<file path="config.mk">
export PLATFORM = asap7
export DESIGN_NAME = grey_gain_adjust
export DESIGN_NICKNAME = d
export VERILOG_FILES = /design/src/rtl/grey_gain_adjust.sv
export SDC_FILE = /design/constraint.sdc
export NUM_CORES = 1
export LEC_CHECK = 0
export BUFFER_PORTS_ARGS = -buffer_cell BUFx2_ASAP7_75t_R
export CAP_MARGIN = 25
export CORE_ASPECT_RATIO = 1.75
export CORE_MARGIN = 2.5
export CORE_UTILIZATION = 55
export CORNER = BC
export DETAILED_ROUTE_END_ITERATION = 10
export GPL_ROUTABILITY_DRIVEN = 0
export PLACE_DENSITY = 0.78
export SLEW_MARGIN = 30
export SYNTH_ARGS = -nofsm -noshare
export SYNTH_HDL_FRONTEND = slang
export SYNTH_SLANG_ARGS = --single-unit
</file>
<file path="constraint.sdc">
# times in ps, capacitances in fF
create_clock -name iCLK -period 850 [get_ports iCLK]
set_clock_uncertainty 10 [all_clocks]
set_input_delay 42.5 -clock iCLK [delete_from_list [all_inputs] [get_ports iCLK]]
set_output_delay 42.5 -clock iCLK [all_outputs]
set_load 3 [all_outputs]
</file>
<file path="src/rtl/grey_gain_adjust.sv">
// Camera-path grey/equalise stage: optional weighted-luma grey, runtime gain/offset
// with saturation, stepped from a debounced pushbutton. Fixed 3-cycle pipeline.
module grey_gain_adjust #(
  parameter int DW      = 12,
  parameter int KW      = 8,
  parameter int FRAC    = 4,
  parameter int CW      = 8,
  parameter int DEB_CNT = 50000
) (
  input  logic               iCLK,
  input  logic               iRST_N,
  input  logic               iDVAL,
  input  logic [DW-1:0]      iRed,
  input  logic [DW-1:0]      iGreen,
  input  logic [DW-1:0]      iBlue,
  input  logic               iGREY_EN,
  input  logic               iEQ_EN,
  input  logic               iKEY_N,
  input  logic               iINC,
  input  logic               iSEL_C,
  output logic               oDVAL,
  output logic [DW-1:0]      oRed,
  output logic [DW-1:0]      oGreen,
  output logic [DW-1:0]      oBlue,
  output logic [KW+CW-1:0]   oK_reading
);

  localparam int CNTW = (DEB_CNT > 1) ? $clog2(DEB_CNT) : 1;

  logic            sync1_q, sync1_d, sync2_q, sync2_d;
  logic            key_db_q, key_db_d, key_prev_q, key_prev_d;
  logic [CNTW-1:0] cnt_q, cnt_d;
  logic [KW-1:0]   gain_q, gain_d;
  logic [CW-1:0]   off_q, off_d;
  logic            press;

  logic            s1_dval_q, s1_dval_d, s1_grey_q, s1_grey_d;
  logic [DW-1:0]   s1_r_q, s1_r_d, s1_g_q, s1_g_d, s1_b_q, s1_b_d, s1_y_q, s1_y_d;
  logic [KW-1:0]   s1_gain_q, s1_gain_d;
  logic [CW-1:0]   s1_off_q, s1_off_d;

  logic            s2_dval_q, s2_dval_d, s2_grey_q, s2_grey_d;
  logic [DW-1:0]   s2_r_q, s2_r_d, s2_g_q, s2_g_d, s2_b_q, s2_b_d;
  logic [DW+KW-1:0] s2_p_q, s2_p_d;
  logic [CW-1:0]   s2_off_q, s2_off_d;

  logic            s3_dval_q, s3_dval_d;
  logic [DW-1:0]   s3_r_q, s3_r_d, s3_g_q, s3_g_d, s3_b_q, s3_b_d;

  logic [DW+7:0]   y_sum;
  logic [DW+KW-1:0] prod;
  logic [DW+KW:0]  v_sum;
  logic [DW-1:0]   v_sat;

  always_comb begin
    sync1_d    = iKEY_N;
    sync2_d    = sync1_q;
    key_db_d   = key_db_q;
    key_prev_d = key_db_q;
    cnt_d      = '0;
    // Count only while the synced level disagrees with the accepted level.
    if (sync2_q != key_db_q) begin
      if (cnt_q == CNTW'(DEB_CNT - 1)) key_db_d = sync2_q;
      else                             cnt_d    = cnt_q + 1'b1;
    end
    press = key_prev_q & ~key_db_q;

    gain_d = gain_q;
    off_d  = off_q;
    if (press && iEQ_EN) begin
      if (!iSEL_C) begin
        if (iINC) begin
          if (gain_q != '1) gain_d = gain_q + 1'b1;
        end else if (gain_q != '0) gain_d = gain_q - 1'b1;
      end else begin
        if (iINC) begin
          if (off_q != '1) off_d = off_q + 1'b1;
        end else if (off_q != '0) off_d = off_q - 1'b1;
      end
    end

    y_sum = (DW+8)'(iRed) * (DW+8)'(77) + (DW+8)'(iGreen) * (DW+8)'(150)
          + (DW+8)'(iBlue) * (DW+8)'(29);
    s1_dval_d = iDVAL;
    s1_grey_d = iGREY_EN;
    s1_r_d    = iRed;
    s1_g_d    = iGreen;
    s1_b_d    = iBlue;
    s1_y_d    = DW'(y_sum >> 8);
    s1_gain_d = gain_q;
    s1_off_d  = off_q;

    prod      = (DW+KW)'(s1_y_q) * (DW+KW)'(s1_gain_q);
    s2_dval_d = s1_dval_q;
    s2_grey_d = s1_grey_q;
    s2_r_d    = s1_r_q;
    s2_g_d    = s1_g_q;
    s2_b_d    = s1_b_q;
    s2_p_d    = prod >> FRAC;
    s2_off_d  = s1_off_q;

    v_sum = (DW+KW+1)'(s2_p_q) + ((DW+KW+1)'(s2_off_q) << (DW - CW));
    v_sat = (v_sum[DW+KW:DW] != '0) ? '1 : v_sum[DW-1:0];
    s3_dval_d = s2_dval_q;
    s3_r_d    = s2_grey_q ? v_sat : s2_r_q;
    s3_g_d    = s2_grey_q ? v_sat : s2_g_q;
    s3_b_d    = s2_grey_q ? v_sat : s2_b_q;
  end

  always_ff @(posedge iCLK) begin
    if (!iRST_N) begin
      sync1_q <= 1'b1;  sync2_q <= 1'b1;
      key_db_q <= 1'b1; key_prev_q <= 1'b1;
      cnt_q <= '0;
      gain_q <= KW'(1 << FRAC);
      off_q <= '0;
      s1_dval_q <= 1'b0; s1_grey_q <= 1'b0;
      s1_r_q <= '0; s1_g_q <= '0; s1_b_q <= '0; s1_y_q <= '0;
      s1_gain_q <= '0; s1_off_q <= '0;
      s2_dval_q <= 1'b0; s2_grey_q <= 1'b0;
      s2_r_q <= '0; s2_g_q <= '0; s2_b_q <= '0; s2_p_q <= '0; s2_off_q <= '0;
      s3_dval_q <= 1'b0;
      s3_r_q <= '0; s3_g_q <= '0; s3_b_q <= '0;
    end else begin
      sync1_q <= sync1_d;  sync2_q <= sync2_d;
      key_db_q <= key_db_d; key_prev_q <= key_prev_d;
      cnt_q <= cnt_d;
      gain_q <= gain_d;
      off_q <= off_d;
      s1_dval_q <= s1_dval_d; s1_grey_q <= s1_grey_d;
      s1_r_q <= s1_r_d; s1_g_q <= s1_g_d; s1_b_q <= s1_b_d; s1_y_q <= s1_y_d;
      s1_gain_q <= s1_gain_d; s1_off_q <= s1_off_d;
      s2_dval_q <= s2_dval_d; s2_grey_q <= s2_grey_d;
      s2_r_q <= s2_r_d; s2_g_q <= s2_g_d; s2_b_q <= s2_b_d; s2_p_q <= s2_p_d;
      s2_off_q <= s2_off_d;
      s3_dval_q <= s3_dval_d;
      s3_r_q <= s3_r_d; s3_g_q <= s3_g_d; s3_b_q <= s3_b_d;
    end
  end

  assign oDVAL      = s3_dval_q;
  assign oRed       = s3_r_q;
  assign oGreen     = s3_g_q;
  assign oBlue      = s3_b_q;
  assign oK_reading = {gain_q, off_q};

endmodule

</file>
# Word-level counts from Yosys, hierarchy flattened
# Cells that the tools add are included.
# word_totals
regBits,205
inputBits,44
# classes
addsub,8
n_mul,4
eq_ne,6
mux,10
n_bitwise,5
n_reduce_logical,10
# ops
operator,count
$mux W12,4
$mux W8,6
$mul A12 B7 Y19 const B,2
$add A20 B12 Y21,1
$add A19 B20 Y20,1
$add A20 B17 Y20,1
$mul A12 B8 Y20,1
$mul A12 B5 Y17 const B,1
$add A16 B1 Y16 const B,1
$add A8 B1 Y8 const B,2
$eq A16 B16 Y1 const B,1
$ne A8 B8 Y1 const B,2
$reduce_bool A8 Y1,2
$sub A8 B1 Y8 const B,2
$reduce_bool A9 Y1,1
$reduce_and A4 Y1,2
$ne A2 B1 Y1 const B,2
$not A1 Y1,4
$reduce_bool A2 Y1,2
$reduce_or A3 Y1,1
$reduce_and A2 Y1,1
$and A1 B1 Y1,1
$logic_and A1 B1 Y1,1
$ne A1 B1 Y1,1

# Logic depth before layout (Yosys ltp)
# Gate-level depths: netlist of the first run.
# logic_depth
depth_word,4
depth_mapped,33
ltp_nobuf,32

# Worst setup path before layout of the first run
# No wires, ideal clock.
# synth_timing
path_type,input port to flip-flop
startpoint,in iGreen[3]
endpoint,reg s1_y_q[11]
setup_time_ps,13.7
t_arrival_ps,800.4
required_time_ps,826.3
path_slack_ps,25.9
cell_stages,30
n_path_buf,1
path_cell_list,BUFx2 -> INVx1 -> FAx1 -> XNOR2x2 -> FAx1 -> XOR2x2 -> XNOR2x2 -> FAx1 -> XOR2x2 -> FAx1 -> INVx1 -> FAx1 -> OA22x2 -> OA211x2 -> OAI21x1 -> AO31x2 -> NAND2x1 -> INVx1 -> FAx1 -> MAJx2 -> MAJx2 -> MAJx2 -> MAJx2 -> MAJx2 -> MAJx2 -> OR3x1 -> OA211x2 -> AO32x1 -> AO21x1 -> AOI211x1
# synth_between
elab_chain_cells,3
# synth_lines
element,line_no,text
from (decl),14,"input logic [DW-1:0] iGreen,"
$mul A12 B7 Y19,82,y_sum = (DW+8)'(iRed) * (DW+8)'(77) + (DW+8)'(iGreen) * (DW+8)'(150)
$add A19 B20 Y20,82,
$add A20 B17 Y20,83,+ (DW+8)'(iBlue) * (DW+8)'(29);
to (signal assigned),118,s1_r_q <= '0; s1_g_q <= '0; s1_b_q <= '0; s1_y_q <= '0;
to (signal assigned),131,s1_r_q <= s1_r_d; s1_g_q <= s1_g_d; s1_b_q <= s1_b_d; s1_y_q <= s1_y_d;
to (decl),38,"logic [DW-1:0] s1_r_q, s1_r_d, s1_g_q, s1_g_d, s1_b_q, s1_b_d, s1_y_q, s1_y_d;"
# Every way passes these cells.
# A chain may end at the register's enable or synchronous reset.

# Worst setup path after layout of the first run
# layout_timing
startpoint,in iGreen[2]
endpoint,reg s1_y_q[11]
# Same word-level chain as after synthesis.

==> results.md, run 1 <==
- Nets: 1826
- Area contributors post-synth: DFFHQNx1 (29%), FAx1 (17%), XNOR2x2 (7.6%), NOR2x1 (7.1%), INVx1 (6.2%)
- Pins Over Slew Limit: 0
- Fmax: 1240 MHz
- CTS tree: done
- #FFs+latches synth: about 200
- Post-Route Setup TNS: 0 ps
- Fin. Hold Viols: 0
- PwrDens: 12100 nW/um^2
- Worst skew pair latency: ~62 ps
- Synth area leader: DFFHQNx1
- Global-route wire length before repair: between 5000 and 6000 um
- Worst-Margin Slew: between 150 and 200 ps
- Routed Antenna Nets: 0
- Die height: slightly above 30 um
- Mapped Area: roughly 200 sq um
- Startpoint types: primary input
- Critical Path Sink Type: flop
- Initial DRC Count: between 200 and 250
- Tot GR Track Use: approximately 7.5%
- Post-detail-place hpwl: slightly below 3000 um
- Period minus WS final: 809 ps
- Top FF cell, synth: DFFHQNx1
- Post-Layout Cell Count: about 1800
- Unrepaired setup endpoints after global routing: false
- Largest net degree at the start of global routing: 64
- Worst path max stage delay: 57 ps
- Count leader, synth: INVx1
- Hold endpoint: s1_b_q[0]
- Seq/Total Area, Yosys: 29.4%
- Worst r2r dst: s2_p_q[15]
- H-tree depth: 1
- Worst Setup SP: iGreen[2]
- Worst path arrival time: 845 ps
- Core area: 355 sq um
- Placed Cells: around 1800
- Post-Syn Nets: 1738
- Synthesis-to-finish area growth: 7.90%
- Number of port buffers: 96
- Status: completed
- Synth top cells by count: INVx1 (281), DFFHQNx1 (201), FAx1 (162), NOR2x1 (161), AND2x2 (135)
- Worst hold path class: in2reg
- Slowest stage cell, crit path: FAx1
- Hold_buf cts: 37
- Cts repair resizes: 0
- Setup ws final: 41.4 ps
- WHS Path Cells: 3
- Post-CTS setup buffers: 0
- Sequential Area: approximately 59 sq um
- Required @ worst endpoint: slightly below 900 ps
- Synth warn: 1
- Max-cap viol count: 0
- Clk sink count: between 200 and 250
- Fillcell total: ~1800
- Share of the synthesized area in the top cell type: approximately 29%
- Crit path kind: in2reg
- # DRC: 0
- TritonCTS buffer count: 12
- Maximum VDD drop: 9.98 mV
- Rows: 92
- Synth Instances: roughly 1500
- Clk slew on worst S/H paths: ~15 ps
- Cell variety after synth: 39
- Multi-input logic area: ~120 sq um
- Clk Tree Root Cell: BUFx8
- Vias per cell: approximately 6.4
- Worst hold start: iBlue[0]
- Via count: between 10000 and 15000
- Die area: a little under 600 sq um
- Initial core utilization: between 50% and 60%
- LEAKAGE: around 150 nW
- FFs w/ async S/R, synth: 0%
- Critical Path Fanout Max: 9
- Worst hold slack: between 3 and 4 ps
- TritonRoute pass-1 iters: 4
- DR WL/cell: approximately 2 um
- FF-to-FF path depth: 27
- Vias in the first global route: approximately 12000
- Die width: about 19 um
- Crit share post-route: between 90% and 100%
- Share of layout cells above drive strength 1: between 30% and 40%
- Clk buf depth: 3
- IO Pins: 97
- Setup violators final: 0
- Critical R2R Launch: s1_gain_q[3]
- Worst slack, placed: 1.46 ps
- R2R setup slack: between 150 and 200 ps
- Relative slew margins: a little over half
- Gr ovfl total: 0
- Inserted Diodes: 0
- WL final: 3560 um
- Syn Area/Cell: approximately 0.13 sq um
[layer usage]
layer | GRT usage (%) | up-vias | part of all wire, % | wire length, um
M1 | - | 4482 | - | -
M2 | 13.7 | 6505 | 31 | 1110
M3 | 18.1 | 470 | 57 | 2040
M4 | 1.83 | 92 | 7.4 | 262
M5 | 2.31 | 0 | 4.2 | 149
M6 | 0 | 0 | 0 | 0
M7 | 0 | - | 0 | 0
[placed cells by master, fill, tap and decap left out, types with 26 or more instances in the layout]
cell	Yosys	routed
DFFHQNx1	201	201
OA21x2	26	26
BUFx2	64	133
FAx1	162	162
INVx1	281	280
XOR2x2	59	59
AOI21x1	39	39
AND2x2	135	135
XNOR2x2	94	94
NAND2x1	42	42
AO21x1	40	40
NOR2x1	161	161
MAJx2	39	39
AND3x1	47	47
OR2x2	33	33
[area by class of cell]
cell class	instances	share of cell area, %
clock buffers	17	2.06
clock inverters	2	0.238
inverters	281	5.73
multi-input cells	985	57.4
flip-flops and latches	201	27.3
well taps	184	2.50
repair buffers	139	4.76
[flip-flops by register name, summed over array words and instances (netlist names), 8 cells and up]
register,flops
cnt_q,16
s2_p_q,16
oBlue,12
oGreen,12
oRed,12
s1_b_q,12
s1_g_q,12
s1_r_q,12
s1_y_q,12
s2_b_q,12
s2_g_q,12
s2_r_q,12
gain_q,8
off_q,8
s1_gain_q,8
s1_off_q,8
s2_off_q,8
[worst max-delay path by stage]
stage	endpoint	slack, ps	cells past startpoint
2_1_floorplan	s1_y_q[11]	26	30
3_3_place_gp	s1_y_q[11]	15	32
3_5_place_dp	s1_y_q[11]	1	32
4_1_cts	s1_y_q[11]	50	33
5_1_grt	s1_y_q[11]	19	33
6_report	s1_y_q[11]	41	33
[cells by family (layout without fill, tap and decap cells)]
family,after synthesis,count (layout),share of synthesized area [%]
fa+ha+maj,201,201,19.2
simple gates,468,468,20.9
compound gates,158,158,9.14
flops,201,201,29.4
xor+xnor,158,158,12.8
buf+inv,346,439,8.59
[report_power, final]
part / total [mW] / internal [mW] / switching (mW)
clock network: 0.276 / 0.148 / 0.128
logic: 1.86 / 1.03 / 0.836
registers: 0.454 / 0.414 / 0.0401
[metrics by stage]
stage | cell area (sq um) | util (%) | total power, mW
2_1_floorplan | 199 | - | 2.20
3_3_place_gp | 207 | 58.3 | 2.31
3_5_place_dp | 207 | 58.3 | 2.33
4_1_cts | 215 | 60.4 | 2.60
5_1_grt | 215 | 60.4 | 2.68
6_report | 215 | 60.4 | 2.59
[critical path, delay by kind of cell]
kind            cells  cell delay, ps
fa+ha+maj          12             364
compound gates      8             161
xor+xnor            4             123
buf+inv             5              78
simple gates        4              71
Note: power is estimated with default switching activity, not from simulation.
==> run 2: changes to the inputs <==
--- a/config.mk
+++ b/config.mk
@@ -7,13 +7,15 @@
 export LEC_CHECK = 0
 export BUFFER_PORTS_ARGS = -buffer_cell BUFx2_ASAP7_75t_R
 export CAP_MARGIN = 25
+export CELL_PAD_IN_SITES_DETAIL_PLACEMENT = 0
+export CELL_PAD_IN_SITES_GLOBAL_PLACEMENT = 1
 export CORE_ASPECT_RATIO = 1.75
 export CORE_MARGIN = 2.5
-export CORE_UTILIZATION = 55
+export CORE_UTILIZATION = 45
 export CORNER = BC
 export DETAILED_ROUTE_END_ITERATION = 10
 export GPL_ROUTABILITY_DRIVEN = 0
-export PLACE_DENSITY = 0.78
+export PLACE_DENSITY_LB_ADDON = 0.1
 export SLEW_MARGIN = 30
 export SYNTH_ARGS = -nofsm -noshare
 export SYNTH_HDL_FRONTEND = slang
==> run 2 against run 1 <==
Combinational power hardly changed. Largest cell class unchanged. Largest power group unchanged. Sequential share of layout area about the same. Core utilization shrank 11 points. Highest routed layer unchanged.
==> results.md, run 2 (same netlist as run 1, synthesis figures left out) <==
- Max-cap viol count: 0
- Post-Route Setup TNS: 0 ps
- Inserted Diodes: 0
- Clk sink count: about 200
- H-tree depth: 1
- WHS Path Cells: 2
- Period minus WS final: between 700 and 800 ps
- Rows: between 100 and 150
- Global-route wire length before repair: 6280 um
- Commonest non-fill, non-tap cell in the layout: INVx1
- Die width: 20.9 um
- Routed Antenna Nets: 0
- Initial DRC Count: between 200 and 300
- Tot GR Track Use: between 7 and 8%
- Cts repair resizes: 0
- Fmax: between 1000 and 1500 MHz
- Pins Over Slew Limit: 0
- Clk slew on worst S/H paths: around 15 ps
- Maximum VDD drop: approximately 4.4 mV
- Setup violators final: 0
- Initial core utilization: between 40% and 50%
- Worst-Margin Slew: approximately 140 ps
- Number of port buffers: 96
- Crit path kind: in2reg
- WL final: roughly 4000 um
- DR WL/cell: between 2 and 2.5 um
- Die height: approximately 33 um
- Share of layout cells above drive strength 1: 35.3%
- Nets: 1826
- Critical Path Sink Type: flop
- Vias in the first global route: approximately 12000
- Clk buf depth: 3
- Critical Path Fanout Max: 6
- TritonRoute pass-1 iters: 4
- Vias per cell: 6.33
- Gr ovfl total: 0
- Slowest stage cell, crit path: FAx1
- Fillcell total: between 2000 and 2500
- Crit share post-route: approximately 90%
- Top flop regs: cnt_q x16, s2_p_q x16
- Worst path max stage delay: roughly 57 ps
- Via count: roughly 12000
- # DRC: 0
- Unrepaired setup endpoints after global routing: false
- Relative slew margins: between 50 and 60%
- PwrDens: 12000 nW/um^2
- Status: completed
- TritonCTS buffer count: 11
- IO Pins: 97
- LEAKAGE: 145 nW
- Final Util: roughly half
- Clk Tree Root Cell: BUFx8
- Largest net degree at the start of global routing: between 50 and 60
- Post-CTS setup buffers: 0
- Post-detail-place hpwl: about 3400 um
- Die area: between 600 and 700 sq um
- Fin. Hold Viols: 0
- Required @ worst endpoint: between 800 and 900 ps
- Worst hold path class: in2reg
- WL M3: 2480 um
- Worst skew pair latency: ~60 ps
- Most frequent cells in the layout: INVx1 (280), DFFHQNx1 (201), FAx1 (162)
- Hold_buf cts: 31
- FF-to-FF path depth: 27
- M4 Wirelength: about 210 um
- CTS tree: done
- M2 wire length: between 1000 and 1500 um
- Core area: 436 sq um
- Synthesis-to-finish area growth: 8.05%
- Startpoint types: primary input
- Worst path arrival time: roughly 820 ps
==> run 2: path summary, 6_finish.rpt <==
path / slack (ps) / from / endpoint
min: 3 / iRed[7] / s1_r_q[7]
max reg2reg: 179 / s1_gain_q[3] / s2_p_q[15]
min reg2reg: 20 / s1_dval_q / s2_dval_q
max: 65 / iGreen[4] / s1_y_q[11]
==> run 2: stage by stage <==
stage	setup WS [ps]	total power [mW]	area (sq um)	hold WS, ps	instances
final	65.2	2.58	215	2.79	1828
after detailed placement	21.3	2.35	208	21.0	1780
after global routing	41.3	2.69	215	0.937	1828
after CTS	68.0	2.61	215	0.0786	1828
after global placement	30.0	2.34	208	20.9	1780
after floorplan	25.9	2.20	199	20.4	1532
==> run 2: area by class of cell <==
cell class | count | area [sq um] | area share (%)
clock buffer | 14 | 3.88 | 1.80
clock inverter | 3 | 0.598 | 0.278
inverter | 281 | 12.3 | 5.72
multi-input combinational | 985 | 123 | 57.3
sequential | 201 | 58.6 | 27.3
tap | 204 | 5.95 | 2.77
timing repair buffer | 140 | 10.4 | 4.83
==> run 2: per-layer routing <==
metal | share of wire [%] | vias up | track usage [%]
M4 | 5.2 | 74 | 1.37
M7 | 0 | - | 0
M6 | 0 | 0 | 0
M5 | 2.5 | 0 | 1.36
M3 | 62 | 356 | 18.6
M2 | 31 | 6661 | 12.5
M1 | - | 4473 | -
==> run 2: worst max-delay path, delay by kind of cell <==
family,cells,cell delay (ps)
and+or+nand+nor,4,65
adders and majority gates,12,345
xor gates and xnor gates,4,110
buffers and inverters,6,91
AOI/OAI and AO/OA,8,161
==> run 2: where the power goes <==
group	total (mW)	switching (mW)	internal [mW]
Sequential	0.453	0.0402	0.413
Combinational	1.87	0.835	1.04
Clock	0.259	0.126	0.133
Total	2.58	1.00	1.58
==> run 3: changes to the inputs <==
--- a/config.mk
+++ b/config.mk
@@ -11,10 +11,10 @@
 export CELL_PAD_IN_SITES_GLOBAL_PLACEMENT = 1
 export CORE_ASPECT_RATIO = 1.75
 export CORE_MARGIN = 2.5
-export CORE_UTILIZATION = 45
+export CORE_UTILIZATION = 50
 export CORNER = BC
+export CTS_CLUSTER_SIZE = 8
 export DETAILED_ROUTE_END_ITERATION = 10
-export GPL_ROUTABILITY_DRIVEN = 0
 export PLACE_DENSITY_LB_ADDON = 0.1
 export SLEW_MARGIN = 30
 export SYNTH_ARGS = -nofsm -noshare
==> constraint.sdc (replaced) <==
# times in ps, capacitances in fF
create_clock -name iCLK -period 880 [get_ports iCLK]
set_clock_uncertainty 10 [all_clocks]
set_input_delay 44 -clock iCLK [delete_from_list [all_inputs] [get_ports iCLK]]
set_output_delay 44 -clock iCLK [all_outputs]
set_load 3 [all_outputs]
==> run 3 against run 2 <==
Non-clock buffer count grew 24. First-iteration DRC count shrank 27%. Sequential power shrank 2%. Cell count grew 1.5%. Die area shrank 8.1%. Combinational power shrank 4%.
==> results.md, run 3 (same netlist as run 1, synthesis figures left out) <==
- Status: completed
- Most Used Layer, Global Route: M3
- Slowest stage cell, crit path: FAx1
- LEAKAGE: roughly 150 nW
- Fmax: approximately 1300 MHz
- Initial DRC Count: between 150 and 200
- Via count: roughly 12000
- Commonest non-fill, non-tap cell in the layout: INVx1
- Placed Cells: 1764
- IO Pins: slightly below 100
- Largest net degree at the start of global routing: between 50 and 60
- GRT M3 Usage: between 10% and 20%
- Unrepaired setup endpoints after global routing: false
- Clk sink count: between 200 and 250
- Initial core utilization: around half
- Worst-Margin Slew: 169 ps
- Gr ovfl total: 0
- Final Util: roughly 56%
- Placed Area: a little over 200 sq um
- Vias per cell: 6.33
- Worst hold path class: in2reg
- Worst path max stage delay: about 57 ps
- Die height: around 31 um
- TritonRoute pass-1 iters: 4
- Top flop regs: cnt_q x16, s2_p_q x16
- Post-Route Setup TNS: 0 ps
- Maximum VDD drop: ~4.4 mV
- H-tree depth: 1
- Tot GR Track Use: around 7.5%
- Crit share post-route: 90.8%
- Inserted Diodes: 0
- Buf/Inv on CP: 5
- Fin. Hold Viols: 0
- Required @ worst endpoint: ~900 ps
- Setup violators final: 0
- Routed Antenna Nets: 0
- WL final: 3880 um
- Critical Path Sink Type: flop
- Startpoint types: primary input
- Post-Layout Cell Count: between 1500 and 2000
- PwrDens: about 12000 nW/um^2
- Worst skew pair latency: 72 ps
- M2 GRT Util: ~14%
- Fin area: roughly 220 sq um
- Rows: slightly below 100
- Global-route M4 utilization: 1.35%
- Vias in the first global route: ~12000
- Max-cap viol count: 0
- CTS tree: done
- Pins Over Slew Limit: 0
- Clk Tree Root Cell: BUFx8
- Crit path max-delay family: adder cells
- RePlAce Congestion: slightly below 0.6
- Clk slew on worst S/H paths: roughly 8.2 ps
- Share of layout cells above drive strength 1: around 37%
- Most frequent cells in the layout: INVx1 (280), DFFHQNx1 (201), FAx1 (162)
- Worst path arrival time: 842 ps
- Global-route wire length before repair: 6160 um
- # DRC: 0
- Crit path kind: in2reg
- Core area: just under 400 sq um
- Die width: between 20 and 25 um
- Synthesis-to-finish area growth: 11.0%
- Die area: 630 sq um
- Clk buf depth: 3
- Critical Path Fanout Max: 9
- Post-detail-place hpwl: approximately 3200 um
- TritonCTS buffer count: 29
- Relative slew margins: a little under half
- Period minus WS final: 799 ps
- Nets: between 1500 and 2000
- Number of port buffers: 96
- DR WL/cell: between 2 and 2.5 um
run 3: cell types whose count changed in the layout (fill, tap and decap cells not counted):
cell,delta
INVx8,-1
CKINVDCx6p67,-1
BUFx12,-1
BUFx16f,+18
BUFx3,-6
BUFx24,-1
BUFx2,+31
BUFx4f,-1
run 3: what timing repair did:
action | 4_1_cts | 5_1_grt
resized for setup | 0 | 0
setup buffers | 0 | 0
hold endpoints to repair | 39 | 0
hold buffers | 61 | 0
run 3: final timing paths:
kind | startpoint | endpoint | slack, ps | cells after the start
worst max-delay path | iGreen[2] | s1_y_q[11] | 81 | 33
worst max register to register | s1_gain_q[3] | s2_p_q[15] | 207 | 27
worst min-delay path | iRed[10] | s1_r_q[10] | 3 | 3
worst min register to register | s1_r_q[2] | s2_r_q[2] | 18 | 1
run 3: layout make-up:
cell class,count,area (sq um)
clock buffers,30,8.94
clock inverters,1,0.102
fillers,2138,172
inverters,281,12.3
multi-input cells,985,123
flip-flops and latches,201,58.6
well taps,194,5.66
repair buffers,164,12.1
run 3: power by group:
group          internal (mW)  switching [mW]
Combinational          0.992           0.804
Sequential             0.403          0.0399
Clock                  0.288           0.149
Total                   1.68           0.992
run 3: worst min-delay path, stage by stage:
cell and delay [ps]:
BUFx2 11, BUFx2 20, AND2x2 19
run 3: layer usage:
metal  vias to the layer above  part of all wire [%]  routed length [um]
M2                        6734                    33                1270
M5                           2                   3.2                 123
M3                         349                    59                2300
M7                           -                  0.13                   5
M6                           2                     0                   0
M1                        4557                     -                   -
M4                         101                   4.5                 175
run 3: through the flow:
| step | hold WS (ps) | setup WS [ps] | power (mW) |
|---|---|---|---|
| 3_3_place_gp | 21.1 | 34.0 | 2.24 |
| 6_report | 2.90 | 81.1 | 2.68 |
| 3_5_place_dp | 21.0 | 26.2 | 2.25 |
| 2_1_floorplan | 20.4 | 54.4 | 2.13 |
| 4_1_cts | 0.0873 | 81.9 | 2.69 |
| 5_1_grt | 0.212 | 56.0 | 2.78 |
